This design was run with modified .lib files in place of the original ASAP7 PDK's. Gate delays, capacitances and power were changed (see the excerpt below), so these are not the results of the original ASAP7. The PDK's .lef, .gds and wire RC files are unchanged.

## config.mk

```make
export PLATFORM = asap7
export DESIGN_NAME = apple_placer
export DESIGN_NICKNAME = d
export VERILOG_FILES = /design/src/rtl/snake_pkg.sv /design/src/rtl/apple_placer.sv
export SDC_FILE = /design/constraint.sdc
export NUM_CORES = 1
export LEC_CHECK = 0
export BC_NLDM_LIB_FILES = /design/modified/asap7sc7p5t_AO_RVT_FF_nldm_211120.lib /design/modified/asap7sc7p5t_INVBUF_RVT_FF_nldm_220122.lib /design/modified/asap7sc7p5t_OA_RVT_FF_nldm_211120.lib /design/modified/asap7sc7p5t_SIMPLE_RVT_FF_nldm_211120.lib /design/modified/asap7sc7p5t_SEQ_RVT_FF_nldm_220123.lib
export BUFFER_PORTS_ARGS = -buffer_cell BUFx2_ASAP7_75t_R
export CAP_MARGIN = 20
export CORE_MARGIN = 1.2
export CORE_UTILIZATION = 49
export CORNER = BC
export DETAILED_ROUTE_END_ITERATION = 6
export HOLD_SLACK_MARGIN = 10.0
export PLACE_DENSITY = 0.89
export SYNTH_ARGS = -nofsm -noshare
export SYNTH_HDL_FRONTEND = slang
export SYNTH_SLANG_ARGS = --single-unit
```

## constraint.sdc

```tcl
# times in ps, capacitances in fF
create_clock -name clk -period 178 [get_ports clk]
set_input_delay 0 -clock clk [delete_from_list [all_inputs] [get_ports clk]]
set_output_delay 0 -clock clk [all_outputs]
set_load 1 [all_outputs]
```

## src/rtl/snake_pkg.sv

```systemverilog
// Shared types for the snake game blocks: grid geometry, cell coordinates,
// body occupancy bitmap and the apple placer state encoding.
package snake_pkg;

    localparam int GRID_BITS = 3;
    localparam int CELLS     = 1 << (2 * GRID_BITS);

    typedef struct packed {
        logic [GRID_BITS-1:0] x;
        logic [GRID_BITS-1:0] y;
    } coord_t;

    typedef logic [CELLS-1:0] occ_map_t;

    typedef enum logic [1:0] {
        IDLE,
        SAMPLE,
        CHECK,
        SCAN
    } placer_state_e;

    // Linear successor of a cell in {x,y} order, wrapping the last cell to {0,0}.
    function automatic coord_t coord_next(coord_t c);
        return coord_t'({c.x, c.y} + (2 * GRID_BITS)'(1));
    endfunction

endpackage

```

## src/rtl/apple_placer.sv

```systemverilog
// Places a new apple on a free grid cell using the LFSR coordinate stream.
// Optional APPLE_SCAN_FALLBACK_EN adds a linear scan after MAX_TRIES misses.
module apple_placer
    import snake_pkg::*;
#(
    parameter int MAX_TRIES = 8
) (
    input  logic                   clk,
    input  logic                   reset,
    input  logic                   place_req,
    input  logic [2*GRID_BITS-1:0] rnd_coord,
    input  logic [CELLS-1:0]       occupied,
    output logic [GRID_BITS-1:0]   apple_x,
    output logic [GRID_BITS-1:0]   apple_y,
    output logic                   apple_valid,
    output logic                   busy,
    output logic                   place_done,
    output logic                   board_full
);

    localparam int              TW      = $clog2(MAX_TRIES + 1);
    localparam logic [TW-1:0]   TRY_MAX = TW'(MAX_TRIES);

    placer_state_e   state;
    coord_t          cand;
    logic [TW-1:0]   try_cnt;

`ifdef APPLE_SCAN_FALLBACK_EN
    logic [2*GRID_BITS-1:0] scan_cnt;
    coord_t                 nxt;
    assign nxt = coord_next(cand);
`endif

    always_ff @(posedge clk or posedge reset) begin
        if (reset) begin
            state       <= IDLE;
            apple_x     <= '0;
            apple_y     <= '0;
            apple_valid <= 1'b0;
            busy        <= 1'b0;
            place_done  <= 1'b0;
            board_full  <= 1'b0;
            cand        <= '0;
            try_cnt     <= '0;
`ifdef APPLE_SCAN_FALLBACK_EN
            scan_cnt    <= '0;
`endif
        end else begin
            place_done <= 1'b0;
            case (state)
                IDLE: begin
                    if (place_req) begin
                        apple_valid <= 1'b0;
                        board_full  <= 1'b0;
                        if (&occupied) begin
                            board_full <= 1'b1;
                            place_done <= 1'b1;
                        end else begin
                            state   <= SAMPLE;
                            busy    <= 1'b1;
                            try_cnt <= '0;
                        end
                    end
                end
                SAMPLE: begin
                    cand  <= coord_t'(rnd_coord);
                    state <= CHECK;
                    if (try_cnt != TRY_MAX)
                        try_cnt <= try_cnt + TW'(1);
                end
                CHECK: begin
                    if (!occupied[{cand.x, cand.y}]) begin
                        apple_x     <= cand.x;
                        apple_y     <= cand.y;
                        apple_valid <= 1'b1;
                        place_done  <= 1'b1;
                        busy        <= 1'b0;
                        state       <= IDLE;
`ifdef APPLE_SCAN_FALLBACK_EN
                    end else if (try_cnt == TRY_MAX) begin
                        scan_cnt <= '0;
                        state    <= SCAN;
`endif
                    end else begin
                        state <= SAMPLE;
                    end
                end
`ifdef APPLE_SCAN_FALLBACK_EN
                // The cell in cand already failed, so 63 steps cover every other cell.
                SCAN: begin
                    cand <= nxt;
                    if (!occupied[{nxt.x, nxt.y}]) begin
                        apple_x     <= nxt.x;
                        apple_y     <= nxt.y;
                        apple_valid <= 1'b1;
                        place_done  <= 1'b1;
                        busy        <= 1'b0;
                        state       <= IDLE;
                    end else if (scan_cnt == (2 * GRID_BITS)'(CELLS - 2)) begin
                        board_full <= 1'b1;
                        place_done <= 1'b1;
                        busy       <= 1'b0;
                        state      <= IDLE;
                    end else begin
                        scan_cnt <= scan_cnt + (2 * GRID_BITS)'(1);
                    end
                end
`endif
                default: begin
                    busy  <= 1'b0;
                    state <= IDLE;
                end
            endcase
        end
    end

endmodule

```

## asap7_excerpts/config.mk

```make
# From asap7/config.mk (excerpt)
# A value set with ?= is a default, which the design's own settings replace.
export DONT_USE_CELLS          = *x1p*_ASAP7* *xp*_ASAP7*
export DONT_USE_CELLS          += SDF* ICG*
export IO_PLACER_H             ?= M4
export IO_PLACER_V             ?= M5
export MIN_ROUTING_LAYER       ?= M2
export MIN_CLK_ROUTING_LAYER   ?= M4
export MAX_ROUTING_LAYER       ?= M7
```

## asap7_excerpts/tech.lef

```lef
# From asap7/lef/asap7_tech_1x_201209.lef (excerpt)
LAYER M1
  TYPE ROUTING ;
  DIRECTION VERTICAL ;
  PITCH 0.036 ;
  WIDTH 0.018 ;
END M1
LAYER M2
  TYPE ROUTING ;
  DIRECTION HORIZONTAL ;
  WIDTH 0.018 ;
  PITCH 0.045 0.036 ;
END M2
LAYER M3
  TYPE ROUTING ;
  DIRECTION VERTICAL ;
  PITCH 0.036 ;
  WIDTH 0.018 ;
END M3
LAYER M4
  TYPE ROUTING ;
  DIRECTION HORIZONTAL ;
  PITCH 0.048 ;
  WIDTH 0.024 ;
END M4
LAYER M5
  TYPE ROUTING ;
  DIRECTION VERTICAL ;
  PITCH 0.048 ;
  WIDTH 0.024 ;
END M5
LAYER M6
  TYPE ROUTING ;
  DIRECTION HORIZONTAL ;
  PITCH 0.064 ;
  WIDTH 0.032 ;
END M6
LAYER M7
  TYPE ROUTING ;
  DIRECTION VERTICAL ;
  PITCH 0.064 ;
  WIDTH 0.032 ;
  TYPE ROUTING ;
  DIRECTION VERTICAL ;
END M7
# From asap7/lef/asap7sc7p5t_28_R_1x_220121a.lef (excerpt)
SITE asap7sc7p5t
  CLASS CORE ;
  SIZE 0.054 BY 0.270 ;
END asap7sc7p5t
```

## asap7_excerpts/setRC.tcl

```tcl
# From asap7/setRC.tcl (excerpt)
# Resistance in kohm and capacitance in fF, per um of wire. Final timing uses extracted values instead.
set_layer_rc -layer M2 -resistance 4.62311E-02 -capacitance 1.84542E-01
set_layer_rc -layer M3 -resistance 3.63251E-02 -capacitance 1.53955E-01
set_layer_rc -layer M4 -resistance 2.03083E-02 -capacitance 1.89434E-01
set_layer_rc -layer M5 -resistance 1.93005E-02 -capacitance 1.71593E-01
set_layer_rc -layer M6 -resistance 1.18619E-02 -capacitance 1.76146E-01
set_layer_rc -layer M7 -resistance 1.25311E-02 -capacitance 1.47030E-01
set_wire_rc -signal -resistance 3.23151E-02 -capacitance 1.73323E-01
set_wire_rc -clock -resistance 5.13971E-02 -capacitance 1.44549E-01
```

## asap7_excerpts/modified/cells.lib

```liberty
/* modified .lib: these are not the original PDK's values */
/* An excerpt, not the whole library; the values are the modified ones that the flow read. Cells:
   for some kinds of gate, the type with the most instances after synthesis of the first run. Some
   cells of the worst setup path after layout of the first run are included. Delay tables are given
   for some arcs of that path, cut to the rows and columns near its slews and loads. Of an arc's
   conditions, only those that set its delay on the path are kept. Further tables are examples, with
   their first few index points only. Units and nominal conditions, the same in each file, are given
   once. Everything else is left out. */
/* /design/modified/asap7sc7p5t_AO_RVT_FF_nldm_211120.lib (modified) */
library (asap7sc7p5t_AO_RVT_FF_nldm_211120) {
  delay_model : table_lookup;
  capacitive_load_unit (1,ff);
  leakage_power_unit : "1pW";
  time_unit : "1ps";
  voltage_unit : "1V";
  nom_voltage : 0.77;
  lu_table_template (delay_template_7x7_x1) {
    variable_1 : input_net_transition;
    variable_2 : total_output_net_capacitance;
  }
  cell (AO221x2_ASAP7_75t_R) {
    area : 0.16038;
    pin (Y) {
      direction : output;
      function : "(A1 * A2) + (B1 * B2) + (C)";
      timing () {
        related_pin : "B1";
        timing_sense : positive_unate;
        timing_type : combinational;
        when : "(A1 * !A2 * B2 * !C)";
        cell_rise (delay_template_7x7_x1) {
          index_1 ("5, 10");
          index_2 ("1.44, 2.88, 5.76");
          values ( \
            "20.0576, 22.8908, 27.5596", \
            "21.4033, 24.343, 28.8149" \
          );
        }
      }
    }
    pin (A1) {
      direction : input;
      capacitance : 0.445352;
    }
    pin (A2) {
      direction : input;
      capacitance : 0.416015;
    }
    pin (B1) {
      direction : input;
      capacitance : 0.485035;
    }
    pin (B2) {
      direction : input;
      capacitance : 0.456561;
    }
    pin (C) {
      direction : input;
      capacitance : 0.453898;
    }
  }
  cell (AO33x2_ASAP7_75t_R) {
    area : 0.1458;
    leakage_power () {
      value : 178.767;
    }
    pin (Y) {
      direction : output;
      function : "(A1 * A2 * A3) + (B1 * B2 * B3)";
    }
    pin (A1) {
      direction : input;
      capacitance : 0.463974;
    }
    pin (A2) {
      direction : input;
      capacitance : 0.409249;
    }
    pin (A3) {
      direction : input;
      capacitance : 0.437654;
    }
    pin (B1) {
      direction : input;
      capacitance : 0.492457;
    }
    pin (B2) {
      direction : input;
      capacitance : 0.442928;
    }
    pin (B3) {
      direction : input;
      capacitance : 0.461103;
    }
  }
}
/* /design/modified/asap7sc7p5t_INVBUF_RVT_FF_nldm_220122.lib (modified) */
library (asap7sc7p5t_INVBUF_RVT_FF_nldm_211120) {
  lu_table_template (delay_template_7x7_x1) {
    variable_1 : input_net_transition;
    variable_2 : total_output_net_capacitance;
  }
  cell (BUFx2_ASAP7_75t_R) {
    area : 0.0729;
    leakage_power () {
      value : 76.5412;
    }
    pin (Y) {
      direction : output;
      function : "A";
    }
    pin (A) {
      direction : input;
      capacitance : 0.669369;
    }
  }
  cell (BUFx3_ASAP7_75t_R) {
    area : 0.08748;
    pin (Y) {
      direction : output;
      function : "A";
      timing () {
        related_pin : "A";
        timing_sense : positive_unate;
        timing_type : combinational;
        cell_fall (delay_template_7x7_x1) {
          index_1 ("10, 20, 40");
          index_2 ("2.88, 5.76");
          values ( \
            "9.39449, 11.0473", \
            "11.2736, 12.9296", \
            "14.148, 15.8774" \
          );
        }
      }
    }
    pin (A) {
      direction : input;
      capacitance : 0.804475;
    }
  }
  cell (INVx1_ASAP7_75t_R) {
    area : 0.04374;
    leakage_power () {
      value : 49.2505;
    }
    pin (Y) {
      direction : output;
      function : "!A";
      timing () {
        related_pin : "A";
        timing_sense : negative_unate;
        timing_type : combinational;
        cell_rise (delay_template_7x7_x1) {
          index_1 ("5, 10");
          index_2 ("0.72, 1.44");
          values ( \
            "4.01549, 5.54232", \
            "5.15819, 6.84248" \
          );
        }
      }
    }
    pin (A) {
      direction : input;
      capacitance : 0.799948;
    }
  }
}
/* /design/modified/asap7sc7p5t_OA_RVT_FF_nldm_211120.lib (modified) */
library (asap7sc7p5t_OA_RVT_FF_nldm_211120) {
  lu_table_template (delay_template_7x7_x1) {
    variable_1 : input_net_transition;
    variable_2 : total_output_net_capacitance;
  }
  power_lut_template (power_template_7x7_x1) {
    variable_1 : input_transition_time;
    variable_2 : total_output_net_capacitance;
  }
  cell (OA211x2_ASAP7_75t_R) {
    area : 0.11664;
    leakage_power () {
      value : 78.0077;
    }
    pin (Y) {
      direction : output;
      function : "(A1 * B * C) + (A2 * B * C)";
      timing () {
        related_pin : "A1";
        timing_sense : positive_unate;
        timing_type : combinational;
        cell_rise (delay_template_7x7_x1) {
          index_1 ("5, 10, 20");
          index_2 ("1.44, 2.88");
          values ( \
            "11.4218, 13.1237", \
            "12.2594, 13.9048", \
            "13.8721, 15.5575" \
          );
        }
      }
      internal_power () {
        related_pin : "C";
        when : "(!A1 * A2 * B)";
        rise_power (power_template_7x7_x1) {
          index_1 ("5, 10, 20");
          index_2 ("1.44, 2.88, 5.76");
          values ( \
            "0.210428, 0.215929, 0.224396", \
            "0.208476, 0.213791, 0.222331", \
            "0.206054, 0.210544, 0.213163" \
          );
        }
      }
    }
    pin (A1) {
      direction : input;
      capacitance : 0.584459;
    }
    pin (A2) {
      direction : input;
      capacitance : 0.616053;
    }
    pin (B) {
      direction : input;
      capacitance : 0.471978;
    }
    pin (C) {
      direction : input;
      capacitance : 0.483042;
    }
  }
}
/* /design/modified/asap7sc7p5t_SIMPLE_RVT_FF_nldm_211120.lib (modified) */
library (asap7sc7p5t_SIMPLE_RVT_FF_nldm_250407) {
  lu_table_template (delay_template_7x7) {
    variable_1 : input_net_transition;
    variable_2 : total_output_net_capacitance;
  }
  power_lut_template (power_template_7x7) {
    variable_1 : input_transition_time;
    variable_2 : total_output_net_capacitance;
  }
  cell (AND2x2_ASAP7_75t_R) {
    area : 0.08748;
    pin (Y) {
      direction : output;
      function : "(A * B)";
      timing () {
        related_pin : "B";
        timing_sense : positive_unate;
        timing_type : combinational;
        cell_fall (delay_template_7x7) {
          index_1 ("5, 10");
          index_2 ("5.76, 11.52");
          values ( \
            "11.7959, 15.9004", \
            "12.7669, 16.8826" \
          );
        }
      }
    }
    pin (A) {
      direction : input;
      capacitance : 0.689943;
    }
    pin (B) {
      direction : input;
      capacitance : 0.703953;
    }
  }
  cell (AND5x1_ASAP7_75t_R) {
    area : 0.11664;
    cell_leakage_power : 68.2757;
    leakage_power () {
      value : 68.2757;
    }
    pin (Y) {
      direction : output;
      function : "(A * B * C * D * E)";
    }
    pin (A) {
      direction : input;
      capacitance : 0.690253;
    }
    pin (B) {
      direction : input;
      capacitance : 0.635668;
    }
    pin (C) {
      direction : input;
      capacitance : 0.633944;
    }
    pin (D) {
      direction : input;
      capacitance : 0.633551;
    }
    pin (E) {
      direction : input;
      capacitance : 0.683694;
    }
  }
  cell (NAND2x1_ASAP7_75t_R) {
    area : 0.08748;
    cell_leakage_power : 57.688;
    leakage_power () {
      value : 57.688;
    }
    pin (Y) {
      direction : output;
      function : "(!A) + (!B)";
      timing () {
        related_pin : "A";
        timing_sense : negative_unate;
        timing_type : combinational;
        cell_rise (delay_template_7x7) {
          index_1 ("5, 10, 20");
          index_2 ("0.72, 1.44, 2.88");
          values ( \
            "4.42032, 5.5616, 7.7801", \
            "5.35457, 6.50267, 8.73628", \
            "7.00775, 8.37381, 10.6955" \
          );
        }
      }
      internal_power () {
        related_pin : "B";
        rise_power (power_template_7x7) {
          index_1 ("5, 10, 20");
          index_2 ("0.72, 1.44");
          values ( \
            "0.222733, 0.243519", \
            "0.203146, 0.22118", \
            "0.196221, 0.20701" \
          );
        }
      }
    }
    pin (A) {
      direction : input;
      capacitance : 0.917133;
    }
    pin (B) {
      direction : input;
      capacitance : 0.918467;
    }
  }
  cell (NOR2x1_ASAP7_75t_R) {
    area : 0.08748;
    cell_leakage_power : 33.4872;
    leakage_power () {
      value : 33.4872;
    }
    pin (Y) {
      direction : output;
      function : "(!A * !B)";
      timing () {
        related_pin : "A";
        timing_sense : negative_unate;
        timing_type : combinational;
        cell_rise (delay_template_7x7) {
          index_1 ("5, 10");
          index_2 ("0.72, 1.44, 2.88");
          values ( \
            "5.90341, 7.54702, 10.7617", \
            "6.96379, 8.65986, 11.8906" \
          );
        }
      }
    }
    pin (A) {
      direction : input;
      capacitance : 1.15481;
    }
    pin (B) {
      direction : input;
      capacitance : 1.17044;
    }
  }
  cell (OR2x2_ASAP7_75t_R) {
    area : 0.08748;
    cell_leakage_power : 160.199;
    leakage_power () {
      value : 160.199;
    }
    pin (Y) {
      direction : output;
      function : "(A) + (B)";
    }
    pin (A) {
      direction : input;
      capacitance : 0.499484;
    }
    pin (B) {
      direction : input;
      capacitance : 0.497677;
    }
  }
  cell (OR3x1_ASAP7_75t_R) {
    area : 0.08748;
    pin (Y) {
      direction : output;
      function : "(A) + (B) + (C)";
      timing () {
        related_pin : "A";
        timing_sense : positive_unate;
        timing_type : combinational;
        cell_fall (delay_template_7x7) {
          index_1 ("5, 10, 20");
          index_2 ("0.72, 1.44");
          values ( \
            "11.1594, 12.7494", \
            "11.923, 13.5069", \
            "13.689, 15.2717" \
          );
        }
      }
    }
    pin (A) {
      direction : input;
      capacitance : 0.568715;
    }
    pin (B) {
      direction : input;
      capacitance : 0.533473;
    }
    pin (C) {
      direction : input;
      capacitance : 0.562253;
    }
  }
  cell (TIEHIx1_ASAP7_75t_R) {
    area : 0.04374;
    cell_leakage_power : 0.752416;
    leakage_power () {
      value : 0.752416;
    }
    pin (H) {
      direction : output;
      function : "1";
    }
  }
}
/* /design/modified/asap7sc7p5t_SEQ_RVT_FF_nldm_220123.lib (modified) */
library (asap7sc7p5t_SEQ_RVT_FF_nldm_220123) {
  lu_table_template (delay_template_7x7) {
    variable_1 : input_net_transition;
    variable_2 : total_output_net_capacitance;
  }
  power_lut_template (passive_power_template_7x1) {
    variable_1 : input_transition_time;
  }
  cell (DFFASRHQNx1_ASAP7_75t_R) {
    area : 0.37908;
    leakage_power () {
      value : 276.473;
    }
    pin (QN) {
      direction : output;
      function : "IQN";
      timing () {
        related_pin : "CLK";
        timing_sense : non_unate;
        timing_type : rising_edge;
        cell_fall (delay_template_7x7) {
          index_1 ("5, 10, 20");
          index_2 ("1.44, 2.88");
          values ( \
            "28.3085, 32.7296", \
            "29.3845, 33.8061", \
            "31.3417, 35.7694" \
          );
        }
      }
    }
    pin (CLK) {
      direction : input;
      capacitance : 0.613845;
      internal_power () {
        when : "(!D * !RESETN * !SETN * !QN)";
        rise_power (passive_power_template_7x1) {
          index_1 ("5, 10, 20");
          values ( \
            "0.28098, 0.276914, 0.272976" \
          );
        }
      }
    }
    pin (D) {
      direction : input;
      capacitance : 0.760583;
    }
    pin (RESETN) {
      direction : input;
      capacitance : 0.979549;
    }
    pin (SETN) {
      direction : input;
      capacitance : 1.42064;
    }
    ff (IQN,IQNN) {
      clear : "!SETN";
      clocked_on : "CLK";
      next_state : "!D";
      preset : "!RESETN";
    }
  }
}
```

Results with the modified .lib:
## Use of the excerpt's cells after synthesis of the first run

Cells by type:

| cell type | count | total area (um^2) |
|---|---|---|
| NAND2x1 | 45 | 3.937 |
| INVx1 | 32 | 1.400 |
| DFFASRHQNx1 | 18 | 6.823 |
| OA211x2 | 18 | 2.100 |
| AND5x1 | 9 | 1.050 |
| AO33x2 | 6 | 0.875 |
| AND2x2 | 6 | 0.525 |
| OR2x2 | 6 | 0.525 |
| OR3x1 | 5 | 0.437 |
| NOR2x1 | 4 | 0.350 |
| BUFx2 | 3 | 0.219 |
| BUFx3 | 2 | 0.175 |
| AO221x2 | 1 | 0.160 |
| TIEHIx1 | 1 | 0.044 |
| types not in the excerpt (16) | 52 | 5.847 |
| total | 208 | 24.465 |

## Slew, load and delay along the final worst setup path of the first run

Loads are pin plus wire capacitance. Wire resistance can move a delay away from a plain table lookup.

- Kind: reg2reg
- Clock arrival at the launching flip-flop: 20.8 ps

Arcs:

| cell type | arc | transitions | wire delay to the input (ps) | slew at the input (ps) | load (fF) | cell delay (ps) |
|---|---|---|---|---|---|---|
| DFFASRHQNx1 | CLK->QN | rise->fall | 0.0 | 15.2 | 2.85 | 34.6 |
| BUFx3 | A->Y | fall->fall | 0.2 | 19.0 | 4.35 | 11.6 |
| AND2x2 | B->Y | fall->fall | 0.6 | 7.3 | 6.17 | 12.0 |
| AO33x2 | B3->Y | fall->fall | 1.1 | 12.3 | 0.66 | 28.9 |
| AO221x1 | C->Y | fall->fall | 0.1 | 8.8 | 0.75 | 21.0 |
| AO21x1 | A1->Y | fall->fall | 0.1 | 8.5 | 1.82 | 17.7 |
| OR3x1 | A->Y | fall->fall | 0.1 | 12.2 | 1.02 | 12.9 |
| NAND2x1 | A->Y | fall->rise | 0.1 | 6.2 | 1.50 | 5.8 |
| AO221x2 | B1->Y | rise->rise | 0.2 | 8.0 | 0.82 | 19.6 |

- Data arrival time: 187.7 ps
- Required time: 189.0 ps
- Setup slack: 1.3 ps

Results with the modified .lib:
==> flow_metrics.env, run 1 <==
export IMPL_critPathMaxStageDelay_ps=35
export IMPL_powerDensity_mw_per_mm2=37500
export IMPL_final_cells=392
export IMPL_io_buffer_count=82
export IMPL_grt_pass1_vias=2517
export IMPL_final_hold_viol_count=0
export IMPL_avgSynthCellArea_um2=0.118
export IMPL_start_kind="flip-flop"
export IMPL_wire_per_inst_um=1.81
export IMPL_start_util_pct=51.6
export IMPL_hpwl_um=553
export IMPL_synth_seq_area_share_pct=27.9
export IMPL_drc_errors=0
export IMPL_dieArea_um2=89.6
export IMPL_status="finished clean"
export IMPL_layout_commonest_cell="BUFx2"
export IMPL_slew_violations=0
export IMPL_first_iter_violations=83
export IMPL_worst_slew_pin_slew_ps=101
export IMPL_gp_congestion=0.509
export IMPL_setup_viol=0
export IMPL_dpl_cell_area_um2=32.6
export IMPL_hp_class="primary input to flip-flop"
export IMPL_grt_first_pass_wirelength_um=1100
export IMPL_fmax_ghz=5.66
export IMPL_power_mw=1.33
export IMPL_slowest_stage="DFFASRHQNx1"
export IMPL_clk_latency_ps=21
export IMPL_nNetsFinal=417
export IMPL_cts_root_buf="BUFx2"
export IMPL_drt_pass1_iterations=4
export IMPL_die_h_um=9.47
export IMPL_grt_max_degree=24
export IMPL_drt_total_wl_um=708
export IMPL_layout_min_cycle_time_ps=177
export IMPL_worst_slack_ps=1.33
export IMPL_wl_m4_um=98
export IMPL_syn_area_um2=24.5
export IMPL_routed_wl_m3_um=357
export IMPL_most_common_layout_cells="BUFx2 (115), NAND2x1 (45), INVx1 (32)"
export IMPL_cp_arrival_ps=188
export IMPL_maxCapViolations=0
export IMPL_io_pins=83
export IMPL_synth_distinct_cells=30
export IMPL_cts_sinks=18
export IMPL_crit_fanout=8
export IMPL_track_usage_pct=9.56
export IMPL_cts_tree="built"
export IMPL_die_w_um=9.47
export IMPL_vdd_ir_drop_max_uv=8130
export IMPL_layout_drive_gt1_share_pct=51.2
export IMPL_period_share_pct=99.3
export IMPL_relSlewSlack_pct=68.5
export IMPL_crit_chain="BUFx3 -> AND2x2 -> AO33x2 -> AO221x1 -> AO21x1 -> OR3x1 -> NAND2x1 -> AO221x2"
export IMPL_dp_cells=357
export IMPL_pre_cts_ws_ps=5.25
export IMPL_cp_data_required_time_ps=189
export IMPL_row_count=25
export IMPL_cts_buffer_depth=2
export IMPL_criticalPathCategory="flip-flop to flip-flop"
export IMPL_syn_inst=208
export IMPL_overflow=0
export IMPL_syn2layout_area_growth_pct=44.4
export IMPL_vias=2640
export IMPL_skew_ps=1.92
export IMPL_core_area_um2=47.4
export IMPL_yosys_warnings=1
export IMPL_wl_m2_um=200
export IMPL_whs_ps=11.6
export IMPL_design_area_um2=35.3
export IMPL_cts_max_level=1
export IMPL_antenna_left=0
export IMPL_critPathCaptureType="flip-flop"
export IMPL_clkSlewWorstSetupHoldPaths_ps=15
export IMPL_synth_seq_cells=18
export IMPL_diodes=0
export IMPL_cts_made_buffers=3
export IMPL_post_drt_via_cell_ratio=6.73
export IMPL_leakage_nw=21.5
-- power breakdown --
group | switching, mW | internal, mW
logic | 0.490 | 0.480
clock network | 0.0518 | 0.0294
registers | 0.0651 | 0.209
total | 0.607 | 0.719
-- critical path: cells and delay by family, from the launching register on --
| family | cells | cell delay (ps) |
|---|---|---|
| AOI/OAI and AO/OA | 4 | 87 |
| DFF | 1 | 35 |
| and+or+nand+nor | 3 | 31 |
| buffers and inverters | 1 | 12 |
-- state kept, by name, indices dropped and copies added, names as in the netlist --
register / cells
apple_x: 3
cand: 6
place_done: 1
busy: 1
board_full: 1
state: 2
apple_valid: 1
apple_y: 3
-- layer usage --
layer	track usage [%]	up-vias	part of all wire, %
M6	0	0	0
M5	4.30	0	7.3
M3	20.6	258	50
M4	2.85	58	14
M1	-	993	-
M7	0	-	0
M2	18.5	1331	28
-- path summary, 6_finish.rpt --
kind / from / end / slack, ps / cells past startpoint
setup / recovery: cand[2] / busy / 1 / 8
hold / removal: occupied[41] / place_done / 12 / 6
setup reg to reg: cand[2] / busy / 1 / 8
hold reg to reg: apple_valid / apple_valid / 27 / 1
max in group asynchronous: reset / cand[4] / 151 / 3
min in group asynchronous: reset / cand[2] / 12 / 3
-- kinds of logic (layout without fill, tap and decap cells) --
kind of cell / Yosys count / count (layout) / synth area share, %
AND/OR/NAND/NOR: 95 / 95 / 36.1
AO/OA/AOI/OAI: 52 / 52 / 25.7
buffers and inverters: 42 / 159 / 10.2
flip-flops: 18 / 18 / 27.9
other: 1 / 18 / 0.179
-- metrics by stage --
| step | TNS [ps] | util, % |
|---|---|---|
| after floorplan | 0 | - |
| after global placement | 0 | 68.8 |
| after detailed placement | 0 | 68.8 |
| after CTS | 0 | 73.9 |
| after global routing | -1.52 | 74.6 |
| final | 0 | 74.6 |
-- layout make-up --
| cell class | instances | area, µm² |
|---|---|---|
| tie | 18 | 0.787 |
| fill | 229 | 12.1 |
| timing repair inverter | 1 | 0.0875 |
| sequential | 18 | 6.82 |
| tap | 50 | 1.46 |
| multi-input combinational | 147 | 15.2 |
| inverter | 34 | 1.60 |
| timing repair buffer | 121 | 9.13 |
| clock buffer | 3 | 0.219 |
-- synthesized netlist by cell type --
master	n	area (µm²)
NAND2x1	45	3.94
DFFASRHQNx1	18	6.82
AO221x2	1	0.160
AND2x2	6	0.525
AO221x1	3	0.437
AO33x2	6	0.875
OR4x1	4	0.408
BUFx4f	1	0.117
OR2x2	6	0.525
INVx1	32	1.40
OAI21x1	6	0.700
INVx6	1	0.117
AND3x1	6	0.525
AND5x1	9	1.05
OA211x2	18	2.10
NAND2x2	1	0.146
BUFx6f	1	0.146
NOR2x1	4	0.350
OA31x2	1	0.219
OA21x2	7	0.714
BUFx12f	1	0.262
INVx2	1	0.0583
TIEHIx1	1	0.0437
OR3x1	5	0.437
AND4x1	9	0.919
AOI22x1	1	0.146
BUFx2	3	0.219
BUFx3	2	0.175
AO21x1	4	0.350
AOI21x1	5	0.583
-- timing repair --
action                                  CTS  global route
endpoints found under the setup margin    0             1
endpoints found under the hold margin    28             0
gates resized for setup                   0             4
setup buffers                             0             1
hold buffers                             30             0
Power figures use the tool's default switching activity.
==> run 2, diff against run 1 <==
--- a/config.mk
+++ b/config.mk
@@ -8,6 +8,7 @@
 export BC_NLDM_LIB_FILES = /design/modified/asap7sc7p5t_AO_RVT_FF_nldm_211120.lib /design/modified/asap7sc7p5t_INVBUF_RVT_FF_nldm_220122.lib /design/modified/asap7sc7p5t_OA_RVT_FF_nldm_211120.lib /design/modified/asap7sc7p5t_SIMPLE_RVT_FF_nldm_211120.lib /design/modified/asap7sc7p5t_SEQ_RVT_FF_nldm_220123.lib
 export BUFFER_PORTS_ARGS = -buffer_cell BUFx2_ASAP7_75t_R
 export CAP_MARGIN = 20
+export CORE_ASPECT_RATIO = 0.7
 export CORE_MARGIN = 1.2
 export CORE_UTILIZATION = 49
 export CORNER = BC
Results with the modified .lib:
==> run 2 against run 1 <==
Net effect: core utilization shrank 1.3 points; first-iteration DRC count shrank 9.6%; worst hold slack lost 0.90 ps; global-route usage shrank 0.42 points; non-clock buffer count shrank 3; critical endpoint unchanged; clock power shrank 2%; clock skew grew 0.20 ps; die area grew 0.60%; count of clock-buffer cells in the layout is the same; critical path depth grew 2.
==> flow_metrics.env, run 2 (same netlist as run 1, synthesis figures left out) <==
export IMPL_status="finished clean"
export IMPL_crit_start="cand[0]"
export IMPL_track_usage_pct=9.13
export IMPL_hp_class="primary input to asynchronous set/reset pin"
export IMPL_fillers=261
export IMPL_gp_congestion=0.584
export IMPL_cp_arrival_ps=184
export IMPL_dieArea_um2=90.1
export IMPL_antenna_left=0
export IMPL_die_w_um=10.8
export IMPL_die_h_um=8.31
export IMPL_skew_ps=2.12
export IMPL_fin_util_pct=73.2
export IMPL_r2r_start="cand[0]"
export IMPL_top_register="cand"
export IMPL_largest_reg_flops=6
export IMPL_cp_data_required_time_ps=188
export IMPL_critPathCaptureType="flip-flop"
export IMPL_p_int_mw=0.707
export IMPL_syn2layout_area_growth_pct=42.1
export IMPL_setup_viol=0
export IMPL_nNetsFinal=413
export IMPL_start_util_pct=51.6
export IMPL_dp_cells=348
export IMPL_core_area_um2=47.5
export IMPL_vias=2604
export IMPL_first_iter_violations=75
export IMPL_vdd_ir_drop_max_uv=13600
export IMPL_io_pins=83
export IMPL_grt_pass1_vias=2433
export IMPL_rsz0062_at_grt="false"
export IMPL_fin_setup_tns_ps=0
export IMPL_drt_total_wl_um=692
export IMPL_maxCapViolations=0
export IMPL_cts_sinks=18
export IMPL_seqPwrFrac_pct=21.3
export IMPL_swShare_pct=45.6
export IMPL_relSlewSlack_pct=67.7
export IMPL_overflow=0
export IMPL_diodes=0
export IMPL_clkSlewWorstSetupHoldPaths_ps=15
export IMPL_cts_tree="built"
export IMPL_fmax_ghz=5.75
export IMPL_drt_pass1_iterations=3
export IMPL_cp_endpoint="busy"
export IMPL_row_count=21
export IMPL_r2r_setup_slack_ps=4
export IMPL_combPwrFrac_pct=72.6
export IMPL_reg_largest_list="cand: 6 flops, apple_x: 3 flops, apple_y: 3 flops"
export IMPL_most_common_layout_cells="BUFx2 (112), NAND2x1 (45), INVx1 (32)"
export IMPL_rr_worst_depth=10
export IMPL_p_sw_mw=0.593
export IMPL_powerDensity_mw_per_mm2=37400
export IMPL_layout_drive_gt1_share_pct=50.6
export IMPL_grt_first_pass_wirelength_um=1090
export IMPL_grt_max_degree=20
export IMPL_hpwl_um=565
export IMPL_slew_violations=0
export IMPL_io_buffer_count=82
export IMPL_drc_errors=0
export IMPL_cts_buffer_depth=2
export IMPL_crit_fanout=19
export IMPL_layout_commonest_cell="BUFx2"
export IMPL_final_cells=380
export IMPL_layout_min_cycle_time_ps=174
export IMPL_leakage_nw=21.3
export IMPL_final_hold_viol_count=0
export IMPL_cts_root_buf="BUFx2"
export IMPL_whs_ps=10.7
export IMPL_clk_latency_ps=21
export IMPL_reg2reg_to="busy"
export IMPL_start_kind="flip-flop"
export IMPL_clkPwrFrac_pct=6.1
export IMPL_wire_per_inst_um=1.82
export IMPL_period_share_pct=97.8
export IMPL_criticalPathCategory="flip-flop to flip-flop"
export IMPL_worst_slew_pin_slew_ps=103
export IMPL_cts_max_level=1
export IMPL_post_drt_via_cell_ratio=6.85
export IMPL_cts_made_buffers=3
## run 2: power groups by stage
stage	sequential (mW)	clock [mW]	combinational, mW
floorplan	0.277	0	0.721
global placement	0.276	0	0.859
detailed placement	0.277	0	0.866
CTS	0.274	0.0802	0.906
global route	0.282	0.0853	0.984
finish	0.277	0.0796	0.944
## run 2: area by class of cell
cell class                      instances  area [µm²]  share of cell area, %
Multi-Input combinational cell        147        15.3                   44.0
Sequential cell                        18        6.82                   19.6
Timing Repair Buffer                  118        8.85                   25.5
Inverter                               34        1.57                   4.53
Clock buffer                            3       0.219                  0.629
Tap cell                               42        1.22                   3.52
Tie cell                               18       0.787                   2.27
## run 2: timing repair
| item | in CTS | in global routing |
|---|---|---|
| resized for setup | 0 | 3 |
| setup endpoints to repair | 0 | 1 |
| endpoints found under the hold margin | 27 | 0 |
| setup buffers | 0 | 2 |
| hold buffers | 27 | 0 |
## run 2: critical path: stages, from the launching register on
cell and delay [ps]:
DFFASRHQNx1 28, BUFx3 11, INVx6 9, BUFx6f 11, NAND2x1 4, OA211x2 15
OR4x1 16, AO221x1 21, OR2x2 16, NAND2x1 7, AO221x2 19
## run 2: worst min-delay path by stage
stage | startpoint | to | depth (start not counted)
after floorplan | rnd_coord[1] | cand[1] | 1
after global placement | rnd_coord[3] | cand[3] | 2
after detailed placement | rnd_coord[3] | cand[3] | 2
after CTS | place_req | apple_valid | 5
after global routing | place_req | apple_valid | 5
final | reset | apple_y[2] | 3
## run 2: layer usage
layer	vias to the layer above	track usage [%]	wire length, µm
M2	1322	22.0	261
M4	41	2.87	101
M7	-	0	0
M1	985	-	-
M6	0	0	0
M3	256	16.3	286
M5	0	3.62	43
## run 2: per-stage QoR
stage / total power, mW / setup WS [ps] / cell area [µm²]
floorplan: 0.998 / 8.20 / 25.2
global placement: 1.14 / 9.45 / 32.2
detailed placement: 1.14 / 6.22 / 32.2
CTS: 1.26 / 3.14 / 34.4
global route: 1.35 / 0.724 / 34.8
finish: 1.30 / 3.99 / 34.8
==> run 3, diff against run 2 <==
--- a/config.mk
+++ b/config.mk
@@ -5,16 +5,18 @@
 export SDC_FILE = /design/constraint.sdc
 export NUM_CORES = 1
 export LEC_CHECK = 0
+export ABC_AREA = 1
 export BC_NLDM_LIB_FILES = /design/modified/asap7sc7p5t_AO_RVT_FF_nldm_211120.lib /design/modified/asap7sc7p5t_INVBUF_RVT_FF_nldm_220122.lib /design/modified/asap7sc7p5t_OA_RVT_FF_nldm_211120.lib /design/modified/asap7sc7p5t_SIMPLE_RVT_FF_nldm_211120.lib /design/modified/asap7sc7p5t_SEQ_RVT_FF_nldm_220123.lib
 export BUFFER_PORTS_ARGS = -buffer_cell BUFx2_ASAP7_75t_R
 export CAP_MARGIN = 20
 export CORE_ASPECT_RATIO = 0.7
 export CORE_MARGIN = 1.2
-export CORE_UTILIZATION = 49
+export CORE_UTILIZATION = 52
 export CORNER = BC
 export DETAILED_ROUTE_END_ITERATION = 6
 export HOLD_SLACK_MARGIN = 10.0
-export PLACE_DENSITY = 0.89
+export PLACE_DENSITY = 0.79
+export SLEW_MARGIN = 20
 export SYNTH_ARGS = -nofsm -noshare
 export SYNTH_HDL_FRONTEND = slang
 export SYNTH_SLANG_ARGS = --single-unit
Results with the modified .lib:
==> run 3 against run 2 <==
Net effect: die area rose by 15%; total power rose by 19%; final area rose by 17%; first-iteration DRC count fell by 28%; count of clock-buffer cells in the layout did not move; flip-flop and latch count did not move; global-route usage fell by 0.77 points; combinational power rose by 27%; sequential share of layout area fell by 2.9 points; synthesized cell count rose by 25%; sequential power fell by 4%; critical endpoint is now apple_y[1].
==> flow_metrics.env, run 3 <==
export IMPL_antenna_left=0
export IMPL_drt_total_wl_um=687
export IMPL_cts_buffer_depth=2
export IMPL_synth_xor_area_share_pct=0
export IMPL_cts_max_level=1
export IMPL_synth_seq_area_share_pct=21.9
export IMPL_ctsResizeCount=0
export IMPL_cts_made_buffers=3
export IMPL_worst_slew_pin_slew_ps=105
export IMPL_synth_top_area_cell="DFFASRHQNx1"
export IMPL_wl_m2_um=265
export IMPL_routed_wl_m3_um=293
export IMPL_cts_tree="built"
export IMPL_ys_flop_type="DFFASRHQNx1"
export IMPL_leakage_nw=24.5
export IMPL_most_common_layout_cells="BUFx2 (118), NAND2x1 (49), NAND3x1 (39)"
export IMPL_seqPwrFrac_pct=17.2
export IMPL_yosys_warnings=1
export IMPL_swShare_pct=51.4
export IMPL_relSlewSlack_pct=67.1
export IMPL_whs_ps=10.4
export IMPL_r2r_setup_slack_ps=15
export IMPL_regArea_um2=6.82
export IMPL_p_int_mw=0.752
export IMPL_row_count=23
export IMPL_clkPwrFrac_pct=5.3
export IMPL_slowest_stage="DFFASRHQNx1"
export IMPL_io_pins=83
export IMPL_powerDensity_mw_per_mm2=37900
export IMPL_grt_max_degree=45
export IMPL_first_iter_violations=54
export IMPL_combPwrFrac_pct=77.5
export IMPL_hpwl_um=569
export IMPL_start_kind="flip-flop"
export IMPL_syn2layout_area_growth_pct=30.9
export IMPL_largest_reg_flops=6
export IMPL_synth_compound_area_share_pct=12.1
export IMPL_cpLargestDelayFamily="simple AND/OR/NAND/NOR gates"
export IMPL_rsz0062_at_grt="false"
export IMPL_wire_per_inst_um=1.59
export IMPL_slew_violations=0
export IMPL_syn_inst=259
export IMPL_synthTopCellsByArea="DFFASRHQNx1 (22%), NAND3x1 (20%), NAND2x1 (14%), OAI21x1 (7.5%), AND2x2 (6.7%)"
export IMPL_synth_comb_area_leader="simple AND/OR/NAND/NOR gates"
export IMPL_postSynth_asyncResetShare_pct=100
export IMPL_synth_distinct_cells=21
export IMPL_fillers=337
export IMPL_criticalPathCategory="flip-flop to flip-flop"
export IMPL_grt_pass1_vias=2586
export IMPL_critPathMaxStageDelay_ps=43
export IMPL_yosysMostFrequentCell="NAND2x1"
export IMPL_cp_depth=10
export IMPL_nNetsFinal=460
export IMPL_cts_root_buf="BUFx2"
export IMPL_core_area_um2=57.0
export IMPL_setup_viol=0
export IMPL_maxCapViolations=0
export IMPL_rr_worst_depth=10
export IMPL_synthSimpleGateAreaFrac_pct=56.3
export IMPL_fin_setup_tns_ps=0
export IMPL_diodes=0
export IMPL_wl_m4_um=82
export IMPL_drt_pass1_iterations=2
export IMPL_period_share_pct=91.3
export IMPL_grt_first_pass_wirelength_um=1140
export IMPL_skew_ps=1.44
export IMPL_p_sw_mw=0.793
export IMPL_vias=2608
export IMPL_cts_hold_buf=33
export IMPL_fmax_ghz=6.15
export IMPL_reg_largest_list="cand: 6 flops, apple_x: 3 flops, apple_y: 3 flops"
export IMPL_cp_buffers_inverters=1
export IMPL_io_buffer_count=82
export IMPL_synth_seq_cells=18
export IMPL_postCtsSetupRepairBufs=0
export IMPL_crit_fanout=44
export IMPL_hp_class="primary input to asynchronous set/reset pin"
export IMPL_syn_area_um2=31.1
export IMPL_top_register="cand"
export IMPL_drc_errors=0
export IMPL_worst_slack_ps=15.4
export IMPL_clkSlewWorstSetupHoldPaths_ps=15
export IMPL_multi_input_area_um2=21.3
export IMPL_clk_latency_ps=21
export IMPL_layout_commonest_cell="BUFx2"
export IMPL_layout_drive_gt1_share_pct=48.8
export IMPL_pre_cts_ws_ps=32.5
export IMPL_final_hold_viol_count=0
export IMPL_cts_sinks=18
export IMPL_top_layer="M5"
export IMPL_die_h_um=8.87
export IMPL_yosys_area_top_type_share_pct=21.9
export IMPL_post_drt_via_cell_ratio=6.05
export IMPL_ys_top_cells_by_count="NAND2x1 (49), NAND3x1 (39), INVx1 (32)"
export IMPL_dieArea_um2=103
export IMPL_status="finished clean"
export IMPL_layout_min_cycle_time_ps=163
export IMPL_overflow=0
export IMPL_cpMostUsedCell="NAND3x1"
export IMPL_critPathCaptureType="flip-flop"
export IMPL_synth_adder_area_share_pct=0
export IMPL_cp_data_required_time_ps=190
export IMPL_vdd_ir_drop_max_uv=13000
export IMPL_track_usage_pct=8.36
export IMPL_start_util_pct=54.6
export IMPL_crit_chain="BUFx6f -> OR2x2 -> NAND3x1 -> NAND3x1 -> NAND3x1 -> NAND3x1 -> NAND3x1 -> AND3x2 -> NAND2x1 -> NAND2x2"
export IMPL_avgSynthCellArea_um2=0.120
export IMPL_die_w_um=11.6
export IMPL_gp_congestion=0.582
export IMPL_cp_arrival_ps=174
==> run 3: through the flow <==
| step | util (%) | area (µm²) | cells | power [mW] |
|---|---|---|---|---|
| final | 71.5 | 40.8 | 431 | 1.55 |
| after global routing | 71.5 | 40.8 | 431 | 1.61 |
| after global placement | 66.9 | 38.1 | 395 | 1.38 |
| after detailed placement | 66.9 | 38.1 | 395 | 1.39 |
| after floorplan | - | 31.9 | 276 | 1.31 |
| after CTS | 71.5 | 40.8 | 431 | 1.55 |
==> run 3: worst min-delay path, cell delays in order <==
cell and delay, ps:
BUFx2 6, BUFx2 7, INVx1 37
==> run 3: final cells by class <==
class / instances / area share (%)
flip-flops and latches: 18 / 16.7
clock buffers: 3 / 0.536
tie cells: 18 / 1.93
inverters: 35 / 3.93
repair buffers: 118 / 21.4
well taps: 46 / 3.29
multi-input cells: 193 / 52.2
==> run 3: cell families after synthesis <==
group / Yosys count
DFF: 18
AOI/OAI and AO/OA: 34
and+or+nand+nor: 159
buffers and inverters: 47
other: 1
==> run 3: metal layers <==
| metal | up-vias | GRT usage [%] |
|---|---|---|
| M5 | 0 | 3.25 |
| M6 | 0 | 0 |
| M1 | 1078 | - |
| M2 | 1317 | 19.6 |
| M4 | 42 | 3.12 |
| M7 | - | 0 |
| M3 | 171 | 15.0 |
==> run 3: power groups by stage <==
stage               clock network, mW  registers [mW]  logic [mW]
global placement                    0           0.268        1.11
detailed placement                  0           0.270        1.12
global route                   0.0868           0.271        1.26
floorplan                           0           0.248        1.06
CTS                            0.0823           0.267        1.20
finish                         0.0817           0.266        1.20
==> run 3: worst paths after layout <==
check / from / endpoint
setup / recovery: cand[0] / apple_y[1]
max in group asynchronous: reset / apple_x[1]
hold / removal: reset / cand[2]
setup reg to reg: cand[0] / apple_y[1]
min in group clk: rnd_coord[1] / cand[1]
hold reg to reg: board_full / board_full
